$ cat src/rtl/switch_defs.sv
// Shared definitions for the switch debouncer: FSM state encodings and
// the default qualification length.
package switch_defs;

    localparam logic [1:0] ST_LO  = 2'd0;
    localparam logic [1:0] CHK_HI = 2'd1;
    localparam logic [1:0] ST_HI  = 2'd2;
    localparam logic [1:0] CHK_LO = 2'd3;

    // Default number of consecutive synchronized cycles a new level must hold.
    localparam int unsigned STABLE_CYCLES_DEFAULT = 32'd50000;

    // True while a candidate transition is being qualified.
    function automatic logic is_check_state(input logic [1:0] st);
        return (st == CHK_HI) || (st == CHK_LO);
    endfunction

endpackage

$ cat src/rtl/switch_sync.sv
// Multi-stage flop synchronizer for a single asynchronous level.
// Reusable for any other asynchronous input that needs bringing into clk.
module switch_sync #(
    parameter int unsigned SYNC_STAGES = 2
) (
    input  logic clk,
    input  logic rst_n,
    input  logic async_in,
    output logic sync_out
);

    logic [SYNC_STAGES-1:0] chain_r;

    // Shift the raw level through the chain; only the last stage is used downstream.
    always_ff @(posedge clk or negedge rst_n) begin
        if (!rst_n) begin
            chain_r <= {SYNC_STAGES{1'b0}};
        end else begin
            chain_r <= {chain_r[SYNC_STAGES-2:0], async_in};
        end
    end

    assign sync_out = chain_r[SYNC_STAGES-1];

endmodule

$ cat src/rtl/switch_debouncer.sv
// Debounces a raw mechanical switch into a clean synchronous level with
// one-cycle rise/fall strobes and a wrapping count of accepted edges.
// db_out feeds the CMOS inverter stage input directly, so it is registered.
module switch_debouncer
    import switch_defs::*;
#(
    parameter int unsigned SYNC_STAGES   = 2,
    parameter int unsigned STABLE_CYCLES = STABLE_CYCLES_DEFAULT,
    parameter int unsigned CNT_WIDTH     = 16
) (
    input  logic       clk,
    input  logic       rst_n,
    input  logic       sw_in,
    output logic       db_out,
    output logic       rise_pulse,
    output logic       fall_pulse,
    output logic       busy,
    output logic [7:0] edge_count
);

    // Counter value at which the candidate level has been stable long enough.
    localparam logic [CNT_WIDTH-1:0] CNT_LAST = CNT_WIDTH'(STABLE_CYCLES - 32'd1);

    logic                 sync_s;
    logic [1:0]           state_r;
    logic [1:0]           state_nxt_s;
    logic [CNT_WIDTH-1:0] cnt_r;
    logic [CNT_WIDTH-1:0] cnt_nxt_s;
    logic                 db_nxt_s;
    logic                 rise_nxt_s;
    logic                 fall_nxt_s;
    logic [7:0]           edge_nxt_s;

    switch_sync #(
        .SYNC_STAGES (SYNC_STAGES)
    ) u_sync (
        .clk      (clk),
        .rst_n    (rst_n),
        .async_in (sw_in),
        .sync_out (sync_s)
    );

    // Next-state logic: a level change is accepted only after it survives
    // STABLE_CYCLES qualification cycles; any reversal aborts the candidate.
    always_comb begin
        state_nxt_s = state_r;
        cnt_nxt_s   = cnt_r;
        db_nxt_s    = db_out;
        rise_nxt_s  = 1'b0;
        fall_nxt_s  = 1'b0;
        edge_nxt_s  = edge_count;
        case (state_r)
            ST_LO: begin
                if (sync_s) begin
                    state_nxt_s = CHK_HI;
                    cnt_nxt_s   = {CNT_WIDTH{1'b0}};
                end else begin
                    state_nxt_s = ST_LO;
                end
            end
            CHK_HI: begin
                if (!sync_s) begin
                    state_nxt_s = ST_LO;
                end else if (cnt_r == CNT_LAST) begin
                    state_nxt_s = ST_HI;
                    db_nxt_s    = 1'b1;
                    rise_nxt_s  = 1'b1;
                    edge_nxt_s  = edge_count + 8'd1;
                end else begin
                    cnt_nxt_s = cnt_r + CNT_WIDTH'(1);
                end
            end
            ST_HI: begin
                if (!sync_s) begin
                    state_nxt_s = CHK_LO;
                    cnt_nxt_s   = {CNT_WIDTH{1'b0}};
                end else begin
                    state_nxt_s = ST_HI;
                end
            end
            CHK_LO: begin
                if (sync_s) begin
                    state_nxt_s = ST_HI;
                end else if (cnt_r == CNT_LAST) begin
                    state_nxt_s = ST_LO;
                    db_nxt_s    = 1'b0;
                    fall_nxt_s  = 1'b1;
                    edge_nxt_s  = edge_count + 8'd1;
                end else begin
                    cnt_nxt_s = cnt_r + CNT_WIDTH'(1);
                end
            end
            default: begin
                state_nxt_s = ST_LO;
                cnt_nxt_s   = {CNT_WIDTH{1'b0}};
                db_nxt_s    = 1'b0;
            end
        endcase
    end

    // State, counter and output registers; reset aborts any qualification.
    always_ff @(posedge clk or negedge rst_n) begin
        if (!rst_n) begin
            state_r    <= ST_LO;
            cnt_r      <= {CNT_WIDTH{1'b0}};
            db_out     <= 1'b0;
            rise_pulse <= 1'b0;
            fall_pulse <= 1'b0;
            edge_count <= 8'd0;
        end else begin
            state_r    <= state_nxt_s;
            cnt_r      <= cnt_nxt_s;
            db_out     <= db_nxt_s;
            rise_pulse <= rise_nxt_s;
            fall_pulse <= fall_nxt_s;
            edge_count <= edge_nxt_s;
        end
    end

    assign busy = is_check_state(state_r);

endmodule
$ cat config.mk
export PLATFORM = ihp-sg13g2
export DESIGN_NAME = switch_debouncer
export DESIGN_NICKNAME = d
export VERILOG_FILES = /design/src/rtl/switch_defs.sv /design/src/rtl/switch_sync.sv /design/src/rtl/switch_debouncer.sv
export SDC_FILE = /design/constraint.sdc
export NUM_CORES = 1
export LEC_CHECK = 0
export ABC_AREA = 1
export BUFFER_PORTS_ARGS = -buffer_cell sg13g2_buf_2
export CORE_UTILIZATION = 55
export CTS_BUF_LIST = sg13g2_buf_4
export DETAILED_ROUTE_END_ITERATION = 16
export PLACE_DENSITY_LB_ADDON = 0.2
export SLEW_MARGIN = 20
export SYNTH_ARGS = -nofsm -noshare
export SYNTH_HDL_FRONTEND = slang
export SYNTH_HIERARCHICAL = 1
export SYNTH_SLANG_ARGS = --single-unit
$ cat constraint.sdc
create_clock -name clk -period 1.7 [get_ports clk]
set_clock_uncertainty 0.15 [all_clocks]
set_input_delay 0.255 -clock clk [delete_from_list [all_inputs] [get_ports clk]]
set_output_delay 0.255 -clock clk [all_outputs]
set_load 0.05 [all_outputs]
$ cat ihp-sg13g2_excerpts/config.mk
# Excerpt of ihp-sg13g2/config.mk
# The design's config.mk overrides what is set with ?=.
export DONT_USE_CELLS += \
sg13g2_lgcp_1 \
sg13g2_sighold \
sg13g2_slgcp_1 \
sg13g2_dfrbp_2
export CORE_MARGIN ?= 17.5
export PLACE_DENSITY ?= 0.65
export MIN_ROUTING_LAYER    ?= Metal2
export MAX_ROUTING_LAYER    ?= Metal5
$ cat ihp-sg13g2_excerpts/tech.lef
# Excerpt of ihp-sg13g2/lef/sg13g2_tech.lef
LAYER Metal1
  TYPE ROUTING ;
  DIRECTION HORIZONTAL ;
  PITCH 0.42 ;
  WIDTH 0.16 ;
END Metal1
LAYER Metal2
  TYPE ROUTING ;
  DIRECTION VERTICAL ;
  PITCH 0.48 ;
  WIDTH 0.20 ;
END Metal2
LAYER Metal3
  TYPE ROUTING ;
  DIRECTION HORIZONTAL ;
  PITCH 0.42 ;
  WIDTH 0.20 ;
END Metal3
LAYER Metal4
  TYPE ROUTING ;
  DIRECTION VERTICAL ;
  PITCH 0.48 ;
  WIDTH 0.20 ;
END Metal4
LAYER Metal5
  TYPE ROUTING ;
  DIRECTION HORIZONTAL ;
  PITCH 0.42 ;
  WIDTH 0.20 ;
END Metal5
# Excerpt of ihp-sg13g2/lef/sg13g2_stdcell.lef
SITE CoreSite
  CLASS CORE ;
  SIZE 0.48 BY 3.78 ;
END CoreSite
$ cat ihp-sg13g2_excerpts/setRC.tcl
# Excerpt of ihp-sg13g2/setRC.tcl
# kohm/um and pF/um, for estimates until the routed wires are extracted.
set_layer_rc -layer Metal2 -resistance 2.53519E-03 -capacitance 1.69121E-04
set_layer_rc -layer Metal3 -resistance 1.54329E-03 -capacitance 1.82832E-04
set_layer_rc -layer Metal4 -resistance 6.31424E-04 -capacitance 1.66454E-04
set_layer_rc -layer Metal5 -resistance 6.84051E-04 -capacitance 8.57431E-05
set_wire_rc -signal -resistance 2.07259E-03 -capacitance 1.73072E-04
set_wire_rc -clock -resistance 2.48603E-03 -capacitance 1.44812E-04
$ cat ihp-sg13g2_excerpts/cells.lib
/* An excerpt, not the whole library; the values are those that the flow read. Cells: for some kinds
   of gate, the type with the most instances after synthesis. It also covers part of the worst setup
   path after layout. Some of that path's arcs have their delay table, in full. The other tables are
   samples, cut to their first index points. Everything else is left out. */
/* ihp-sg13g2/lib/sg13g2_stdcell_typ_1p20V_25C.lib */
library (sg13g2_stdcell_typ_1p20V_25C) {
  delay_model : table_lookup;
  capacitive_load_unit (1,pf);
  leakage_power_unit : "1pW";
  time_unit : "1ns";
  voltage_unit : "1V";
  nom_temperature : 25;
  nom_voltage : 1.2;
  operating_conditions (sg13g2_stdcell_typ_1p20V_25C) {
    process : 1;
    temperature : 25;
    voltage : 1.2;
  }
  lu_table_template (TIMING_DELAY_7x7ds1) {
    variable_1 : input_net_transition;
    variable_2 : total_output_net_capacitance;
  }
  power_lut_template (passive_POWER_7x1ds1) {
    variable_1 : input_transition_time;
  }
  cell (sg13g2_buf_1) {
    area : 7.2576;
    pin (X) {
      direction : "output";
      function : "A";
      timing () {
        related_pin : "A";
        timing_sense : positive_unate;
        timing_type : combinational;
        cell_rise (TIMING_DELAY_7x7ds1) {
          index_1 ("0.0186, 0.0966, 0.174, 0.3294, 0.6408, 1.263, 2.5074");
          index_2 ("0.001, 0.0234, 0.039, 0.0648, 0.108, 0.18, 0.3");
          values ( \
            "0.0497009, 0.115315, 0.158891, 0.230819, 0.350969, 0.551218, 0.884669", \
            "0.0829743, 0.149228, 0.192875, 0.26469, 0.385024, 0.585176, 0.91895", \
            "0.103788, 0.170779, 0.214343, 0.286279, 0.406452, 0.606907, 0.940268", \
            "0.132908, 0.202704, 0.246186, 0.317797, 0.437829, 0.63809, 0.971759", \
            "0.172056, 0.249008, 0.292117, 0.363637, 0.483223, 0.683356, 1.01661", \
            "0.224761, 0.315172, 0.358203, 0.429152, 0.5489, 0.747993, 1.08054", \
            "0.295565, 0.406667, 0.45348, 0.525325, 0.64542, 0.845755, 1.1786" \
          );
        }
      }
    }
    pin (A) {
      direction : "input";
      capacitance : 0.00226339;
      rise_capacitance : 0.00229273;
      fall_capacitance : 0.00223405;
    }
  }
  cell (sg13g2_dfrbpq_1) {
    area : 48.9888;
    cell_leakage_power : 510.516;
    pin (Q) {
      direction : "output";
      function : "IQ";
    }
    pin (CLK) {
      direction : "input";
      capacitance : 0.00276968;
      rise_capacitance : 0.00296935;
      fall_capacitance : 0.00253673;
      internal_power () {
        rise_power (passive_POWER_7x1ds1) {
          index_1 ("0.0186, 0.0966");
          values ( \
            "0.0110468, 0.0106605" \
          );
        }
      }
    }
    pin (D) {
      direction : "input";
      capacitance : 0.00141962;
      rise_capacitance : 0.00140953;
      fall_capacitance : 0.00142972;
    }
    pin (RESET_B) {
      direction : "input";
      capacitance : 0.00508666;
      rise_capacitance : 0.00509659;
      fall_capacitance : 0.00507838;
    }
    ff (IQ,IQN) {
      clear : "RESET_B'";
      clocked_on : "CLK";
      next_state : "D";
    }
  }
  cell (sg13g2_inv_1) {
    area : 5.4432;
    cell_leakage_power : 63.0032;
    pin (Y) {
      direction : "output";
      function : "!(A)";
    }
    pin (A) {
      direction : "input";
      capacitance : 0.00286745;
      rise_capacitance : 0.0029192;
      fall_capacitance : 0.00281571;
    }
  }
  cell (sg13g2_nand2_1) {
    area : 7.2576;
    cell_leakage_power : 81.2456;
    pin (Y) {
      direction : "output";
      function : "!(A*B)";
    }
    pin (A) {
      direction : "input";
      capacitance : 0.00288593;
      rise_capacitance : 0.00292764;
      fall_capacitance : 0.00284422;
    }
    pin (B) {
      direction : "input";
      capacitance : 0.00297812;
      rise_capacitance : 0.00309603;
      fall_capacitance : 0.0028602;
    }
  }
  cell (sg13g2_nand4_1) {
    area : 10.8864;
    pin (Y) {
      direction : "output";
      function : "!(A*B*C*D)";
      timing () {
        related_pin : "A";
        timing_sense : negative_unate;
        timing_type : combinational;
        cell_fall (TIMING_DELAY_7x7ds1) {
          index_1 ("0.0186, 0.0966, 0.174, 0.3294, 0.6408, 1.263, 2.5074");
          index_2 ("0.001, 0.0234, 0.039, 0.0648, 0.108, 0.18, 0.3");
          values ( \
            "0.0571422, 0.23621, 0.358715, 0.560983, 0.899797, 1.46363, 2.40448", \
            "0.0832838, 0.269501, 0.392465, 0.595222, 0.934148, 1.49842, 2.43911", \
            "0.101703, 0.302745, 0.426483, 0.629321, 0.968394, 1.53301, 2.47339", \
            "0.128065, 0.362824, 0.492718, 0.69756, 1.03638, 1.60097, 2.54196", \
            "0.166688, 0.458366, 0.607765, 0.829731, 1.17673, 1.74079, 2.68016", \
            "0.222943, 0.598115, 0.783269, 1.04512, 1.43144, 2.02012, 2.9652", \
            "0.306275, 0.798252, 1.03454, 1.36326, 1.83016, 2.50546, 3.51282" \
          );
        }
      }
    }
    pin (A) {
      direction : "input";
      capacitance : 0.00287103;
      rise_capacitance : 0.00290247;
      fall_capacitance : 0.00283958;
    }
    pin (B) {
      direction : "input";
      capacitance : 0.00301034;
      rise_capacitance : 0.00310698;
      fall_capacitance : 0.00291369;
    }
    pin (C) {
      direction : "input";
      capacitance : 0.00302907;
      rise_capacitance : 0.00313842;
      fall_capacitance : 0.00291972;
    }
    pin (D) {
      direction : "input";
      capacitance : 0.00299934;
      rise_capacitance : 0.00312127;
      fall_capacitance : 0.00287742;
    }
  }
  cell (sg13g2_nor3_2) {
    area : 16.3296;
    pin (Y) {
      direction : "output";
      function : "!(A+B+C)";
      timing () {
        related_pin : "C";
        timing_sense : negative_unate;
        timing_type : combinational;
        cell_rise (TIMING_DELAY_7x7ds1) {
          index_1 ("0.0186, 0.0966, 0.174, 0.3294, 0.6408, 1.263, 2.5074");
          index_2 ("0.001, 0.0468, 0.078, 0.1296, 0.216, 0.36, 0.6");
          values ( \
            "0.0462979, 0.253526, 0.390759, 0.617562, 0.997037, 1.62928, 2.68308", \
            "0.0695274, 0.282839, 0.420789, 0.648393, 1.02916, 1.66096, 2.71514", \
            "0.0837911, 0.313448, 0.451341, 0.678827, 1.05892, 1.69223, 2.74592", \
            "0.103388, 0.372808, 0.514885, 0.74282, 1.1224, 1.75539, 2.80949", \
            "0.131708, 0.469908, 0.631673, 0.872589, 1.25616, 1.88833, 2.94145", \
            "0.171893, 0.606864, 0.806901, 1.08925, 1.50625, 2.1514, 3.20189", \
            "0.229713, 0.794729, 1.05377, 1.40776, 1.91268, 2.63493, 3.73142" \
          );
        }
      }
    }
    pin (A) {
      direction : "input";
      capacitance : 0.00575969;
      rise_capacitance : 0.00569391;
      fall_capacitance : 0.00582547;
    }
    pin (B) {
      direction : "input";
      capacitance : 0.0057518;
      rise_capacitance : 0.00575015;
      fall_capacitance : 0.00575344;
    }
    pin (C) {
      direction : "input";
      capacitance : 0.00557185;
      rise_capacitance : 0.00574315;
      fall_capacitance : 0.00540054;
    }
  }
}
**Word-level counts from Yosys, hierarchy flattened**

Index checks and enable logic that the tools add are counted.
W data, S select, Z words.

- Output and inout port bits: 12
- Bits of input ports: 3
- Word-level logic and storage cells: 55
- Flip-flop bits (word level): 31

- Muxes and demuxes: 27
- Reduce and logical (&&, ||, !) cells: 7
- Add/sub/neg operators: 2
- Equal/unequal tests: 12

Operator list:

| kind | count |
|---|---|
| $mux W16 | 5 |
| $pmux W16 S4 | 1 |
| $mux W8 | 3 |
| $add A16 B1 Y16 const B | 1 |
| $eq A16 B16 Y1 const B | 1 |
| $pmux W8 S2 | 1 |
| $mux W1 | 11 |
| $add A8 B1 Y8 const B | 1 |
| $mux W2 | 4 |
| $ne A2 B2 Y1 const B | 4 |
| $pmux W2 S4 | 1 |
| $reduce_and A5 Y1 | 1 |
| $eq A2 B2 Y1 const B | 2 |
| $ne A2 B1 Y1 const B | 2 |
| $reduce_and A4 Y1 | 1 |
| $ne A3 B2 Y1 const B | 1 |
| $ne A3 B3 Y1 const B | 1 |
| $reduce_and A3 Y1 | 1 |
| $eq A2 B1 Y1 const B | 1 |
| $logic_not A2 Y1 | 1 |
| $pmux W1 S2 | 1 |
| $reduce_and A2 Y1 | 1 |
| $reduce_bool A2 Y1 | 1 |
| $logic_or A1 B1 Y1 | 1 |

**Depth between registers and ports, before layout**

- Word-level depth: 4
- Depth in mapped cells: 11
- Mapped depth without buffers: 11

**Modules after synthesis**

The synthesis kept the hierarchy.

Modules (own cells, without submodules):

| module | sequential area each (um^2) | cells each | area an instance (um^2) | times used |
|---|---|---|---|---|
| switch_debouncer | 1420.7 | 146 | 2485.7 | 1 |
| switch_sync | 98.0 | 2 | 98.0 | 1 |

**Worst setup path after synthesis**

OpenSTA, ideal clock, no wires.

- Path kind: register -> register
- Start: register cnt_r[1]
- End: register cnt_r[15]
- Cell stages (with the launch flop): 12
- Library setup time: 119 ps
- Required time: 1431 ps
- Arrival: 1155 ps
- Period minus slack after synthesis: 1424 ps
- Setup slack: 276 ps
- Path buffers: 0
- Cells stage by stage: dfrbpq_1 -> nand2_2 -> nor3_2 -> nand3_1 -> nor3_2 -> nand3_1 -> nor3_2 -> nand3_1 -> nand2_1 -> nand2_1 -> nand2_1 -> nand2_1

- Word-level cells in the longest chain between the ends: 4
- Elaborated cells between the ends (all ways): 6
- Those cells by class: add/sub: 1; eq/ne: 1; mux: 4

Ends and longest elaborated chain:

| item | RTL line | RTL |
|---|---|---|
| start: declaration | switch_debouncer.sv:27 | `logic [CNT_WIDTH-1:0] cnt_r;` |
| start signal: assignment | switch_debouncer.sv:105 | `cnt_r <= {CNT_WIDTH{1'b0}};` |
| start signal: assignment | switch_debouncer.sv:112 | `cnt_r <= cnt_nxt_s;` |
| $add A16 B1 Y16 or $eq A16 B16 Y1 (tied branches) | -- |  |
| $mux W16 (*) | switch_debouncer.sv:64, switch_debouncer.sv:84 |  |
| $mux W16 (on tied branches) | switch_debouncer.sv:82, switch_debouncer.sv:62 |  |
| $pmux W16 S4 (*) | switch_debouncer.sv:52 | `case (state_r)` |

Mark *: on every way between the ends. The rest lies on a longest branch, timed or not. The select of a mux whose other input is x is not followed.
A chain may end at the register's enable or synchronous reset.

**Worst setup path after layout**

- Start: register cnt_r[0]
- End: register edge_count[3]

- Word-level cells in the longest chain between the ends: 4
- Elaborated cells between the ends (all ways): 5
- Those cells by class: eq/ne: 1; mux: 4

Ends and longest elaborated chain:

| item | RTL line | RTL |
|---|---|---|
| $eq A16 B16 Y1 (*) | switch_debouncer.sv:64, switch_debouncer.sv:84 |  |
| $mux W8 (*) | -- |  |
| $mux W8 (on tied branches) | -- |  |
| $pmux W8 S2 (*) | -- |  |
| end signal: assignment | switch_debouncer.sv:116 | `edge_count <= edge_nxt_s;` |
| end: declaration | switch_debouncer.sv:18 | `output logic [7:0] edge_count` |

Marked as above.

**Use of the excerpt's cells after synthesis**

Cells by type:

| cell | count | area (um^2) |
|---|---|---|
| dfrbpq_1 | 31 | 1518.7 |
| inv_1 | 24 | 130.6 |
| nand2_1 | 13 | 94.3 |
| nand4_1 | 6 | 65.3 |
| nor3_2 | 4 | 65.3 |
| other types (18) | 70 | 709.4 |
| total | 148 | 2583.6 |

**Slew, load and delay along the final worst setup path**

Loads are pin plus wire capacitance. Wire resistance can move a delay away from a plain table lookup.

- Path kind: register -> register
- Launch clock arrival: 0.2112 ns

Arc by arc:

| cell | timing arc | edges | input wire delay (ns) | slew at the input (ns) | output load (pF) | cell delay (ns) |
|---|---|---|---|---|---|---|
| dfrbpq_2 | CLK->Q | rise->rise | 0.0000 | 0.0343 | 0.0134 | 0.1944 |
| nand2_2 | B->Y | rise->fall | 0.0002 | 0.0407 | 0.0135 | 0.0685 |
| nor3_2 | A->Y | fall->rise | 0.0002 | 0.0535 | 0.0122 | 0.1312 |
| buf_1 | A->X | rise->rise | 0.0001 | 0.1094 | 0.0039 | 0.0951 |
| nand4_1 | A->Y | rise->fall | 0.0000 | 0.0292 | 0.0148 | 0.1720 |
| nor2_2 | A->Y | fall->rise | 0.0001 | 0.1982 | 0.0250 | 0.1718 |
| nand2_2 | A->Y | rise->fall | 0.0002 | 0.1328 | 0.0327 | 0.1456 |
| nor3_2 | C->Y | fall->rise | 0.0002 | 0.1248 | 0.0156 | 0.1447 |
| nand2_1 | A->Y | rise->fall | 0.0001 | 0.1399 | 0.0056 | 0.0859 |
| xnor2_1 | B->Y | fall->fall | 0.0000 | 0.0626 | 0.0035 | 0.1004 |

- Arrival: 1.5220 ns
- Required time: 1.6481 ns
- Setup slack: 0.1261 ns

==> flow_metrics.tcl <==
set metrics [dict create \
    chipHeight_um 103.5 \
    clock_power_share_pct 24.8 \
    power_report.internal_total_w 0.001230 \
    syn_avg_cell_area_um2 17.46 \
    ios 15 \
    grt_first_pass_wirelength_um 6537 \
    worst_setup_hold_path_clk_slew_ns 0.04 \
    final_cells 192 \
    finalWeightedCongestion 0.4549 \
    drv_fanout 0 \
    die_area_mm2 0.01072 \
    portBuffers 14 \
    startpoint_type "flip-flop" \
    drt_first_pass_iters 4 \
    layout.filler_cells 199 \
    number_of_remaining_drc_errors 0 \
    core_area_mm2 0.004380 \
    finalWorstPathRequiredPeriod_ns 1.574 \
    ys.warnings.count 4 \
    numPlacedInstances 171 \
    critical_path_arrival_ns 1.52 \
    routed_via_density 5.802 \
    route.vias.total 1114 \
    first_global_vias 1141 \
    cts_tree "built" \
    netSwitchingFraction_pct 15.05 \
    fin_util_pct 68.72 \
    worstPathBufferInverterCount 1 \
    cts_root_buf "sg13g2_buf_4" \
    fp-row-count 17 \
    report.final.slew_viol_count 0 \
    finalSetupViolCount 0 \
    timing_worst_setup_path_type "flip-flop to flip-flop" \
    critical_path_cell_count 9 \
    worst-r2r-cell-count 9 \
    status "complete, no violations" \
    grt_overflow 0 \
    largest_voltage_drop_on_the_vdd_net_v 0.004680 \
    hold_path_class "flip-flop to flip-flop" \
    tritoncts.num_buffers 9 \
    fp.dieW_um 103.5 \
    placed_wire_length_estimate_after_detailed_placement_um 2859 \
    n_antenna_cell 0 \
    floorplan.tapcells 0 \
    total_leakage_power_nw 102.7 \
    cts.sink_count 31 \
    fmaxAchievable_ghz 0.6354 \
    critical_path_peak_fanout 6 \
    critical-path-max-stage-delay_ns 0.19 \
    critPathRequiredTime_ns 1.65 \
    min_path_cells 0 \
    netlist_instances 148 \
    comb_power_share_pct 4.4 \
    fin_tns_setup_ns 0 \
    clock_latency_ns 0.22 \
    syn_nets 151 \
    initial_core_util_pct 58.99 \
    slew_headroom_pct 90.73 \
    fraction_of_final_layout_cells_sized_beyond_drive_strength_1_pct 20.83 \
    final_antenna_net_count 0 \
    synth_cell_type_count 23 \
    worst_path_dominant_cell_family "simple AND/OR/NAND/NOR gates" \
    cellPowerDensity_mw_per_mm2 481.1 \
    timing.final.hold_violations 0 \
    worst_slew_pin_slew_ns 0.2323 \
    timing.max_cap.violations 0 \
    design.final.nets 196 \
    avgRoutedWirePerCell_um 20.26 \
    hold-worst-slack_ns 0.04614 \
    routed_wirelength_um 3890 \
    yosys_register_bits 31 \
    setup.worst_path.end_class "flip-flop" \
    grt_max_degree 9 \
    seqPwrFrac_pct 70.7 \
    netlist_area_mm2 0.002584 \
    power_switching_w 0.0002180 \
    grt.total_usage_pct 5.692 \
    critical_path.cell_chain "nand2_2 -> nor3_2 -> buf_1 -> nand4_1 -> nor2_2 -> nand2_2 -> nor3_2 -> nand2_1 -> xnor2_1" \
    area_growth_syn_to_layout_pct 16.50 \
    synth_seq_area_share_pct 58.78 \
    final.period_utilization_pct 92.58 \
    antenna_found_initial 0 \
    max-clock-path-buffers 2 \
    number_of_levels_the_h_tree_was_split_into 3 \
    first_iter_violations 73 \
    crit_slowest_cell "sg13g2_dfrbpq_2" \
]
-- worst reg2reg max path: cells and delay by family, from the launching register on --
kind                   cells  stage delay (ns)
AND/OR/NAND/NOR            7             0.92
XOR/XNOR                   1             0.10
flip-flops                 1             0.19
buffers and inverters      1             0.10
-- synthesized netlist by cell type --
cell type | instances | area, um2
sg13g2_nand2_1 | 13 | 94.35
sg13g2_dfrbpq_1 | 31 | 1519
sg13g2_xnor2_1 | 7 | 101.6
sg13g2_nor3_2 | 4 | 65.32
sg13g2_nand2_2 | 2 | 21.77
sg13g2_nor2_1 | 13 | 94.35
sg13g2_a21oi_1 | 8 | 72.58
sg13g2_inv_2 | 2 | 14.52
sg13g2_a21o_1 | 3 | 38.10
sg13g2_xor2_1 | 1 | 14.52
sg13g2_buf_8 | 1 | 23.59
sg13g2_and3_1 | 1 | 12.70
sg13g2_nor4_2 | 1 | 21.77
sg13g2_nor4_1 | 3 | 32.66
sg13g2_o21ai_1 | 9 | 81.65
sg13g2_nand4_1 | 6 | 65.32
sg13g2_nand2b_1 | 1 | 9.072
sg13g2_nand3_1 | 7 | 63.50
sg13g2_nor2b_1 | 3 | 27.22
sg13g2_inv_1 | 24 | 130.6
sg13g2_nor2_2 | 2 | 21.77
sg13g2_nor3_1 | 4 | 36.29
sg13g2_a22oi_1 | 2 | 21.70
-- routing by layer --
| metal | part of all wire (%) | GRT usage [%] | up-vias | wire length [um] |
|---|---|---|---|---|
| Metal1 | - | - | 595 | - |
| Metal5 | 0 | 0 | - | 0 |
| Metal3 | 45 | 9.162 | 21 | 1760 |
| Metal2 | 52 | 14.07 | 498 | 2035 |
| Metal4 | 2.4 | 0.1821 | 0 | 94 |
-- path summary, 6_finish.rpt --
check	from	end	slack [ns]
max reg2reg	cnt_r[0]	edge_count[3]	0.13
max in group asynchronous	rst_n	cnt_r[5]	0.97
min in group asynchronous	rst_n	edge_count[7]	0.13
min reg2reg	u_sync/chain_r[0]	u_sync/chain_r[1]	0.05
max	cnt_r[0]	edge_count[3]	0.13
min	u_sync/chain_r[0]	u_sync/chain_r[1]	0.05
-- power groups by stage --
stage                     Clock [W]  Sequential (W)  Combinational (W)
after detailed placement          0         0.00103          0.0000539
after global routing       0.000405         0.00102          0.0000724
after global placement            0         0.00103          0.0000512
after CTS                  0.000368         0.00102          0.0000557
final                      0.000359         0.00102          0.0000642
after floorplan                   0         0.00103          0.0000307
-- cells in the final DEF (no fill, tap or decap), types with 4 or more instances in the layout --
master / netlist / final
sg13g2_dfrbpq_1: 31 / 29
sg13g2_inv_1: 24 / 25
sg13g2_buf_1: 0 / 19
sg13g2_buf_2: 0 / 14
sg13g2_nor2_1: 13 / 13
sg13g2_nand2_1: 13 / 11
sg13g2_buf_4: 0 / 10
sg13g2_o21ai_1: 9 / 9
sg13g2_a21oi_1: 8 / 8
sg13g2_xnor2_1: 7 / 7
sg13g2_nand3_1: 7 / 7
sg13g2_nand4_1: 6 / 6
sg13g2_nor3_2: 4 / 5
sg13g2_nand2_2: 2 / 4
-- per-stage QoR --
| stage | power, W | setup WS, ns | instance area [um2] |
|---|---|---|---|
| 2_1_floorplan | 0.001065 | 0.2761 | 2584 |
| 3_3_place_gp | 0.001085 | 0.1507 | 2760 |
| 3_5_place_dp | 0.001089 | 0.09012 | 2760 |
| 4_1_cts | 0.001448 | 0.06902 | 2912 |
| 5_1_grt | 0.001502 | -0.02023 | 3010 |
| 6_report | 0.001448 | 0.1261 | 3010 |
-- area by class of cell --
cell class | instances | area, um2 | share of cell area (%)
clock buffer | 9 | 130.6 | 4.340
multi-input combinational | 90 | 910.8 | 30.26
sequential | 31 | 1522 | 50.57
inverter | 26 | 145.2 | 4.822
timing repair buffer | 35 | 295.7 | 9.825
clock inverter | 1 | 5.443 | 0.1808
-- repair_timing --
| item | 4_1_cts | 5_1_grt |
|---|---|---|
| hold endpoints to repair | 1 | 0 |
| hold buffers | 1 | 0 |
| setup endpoints to repair | 0 | 7 |
| gates resized for setup | 0 | 5 |
| setup buffers | 0 | 10 |
-- kinds of logic after synthesis --
family,count (synthesis),synth area share (%)
buffers and inverters,27,6.531
AO/OA/AOI/OAI,22,8.284
XOR/XNOR,8,4.495
AND/OR/NAND/NOR,60,21.91
flip-flops,31,58.78
-- state kept, by name, summed over array words and instances (netlist names) --
| signal | count |
|---|---|
| cnt_r | 16 |
| state_r | 2 |
| u_sync/chain_r | 2 |
| rise_pulse | 1 |
| fall_pulse | 1 |
| edge_count | 8 |
| db_out | 1 |
Note: power is estimated with default switching activity, not from simulation.
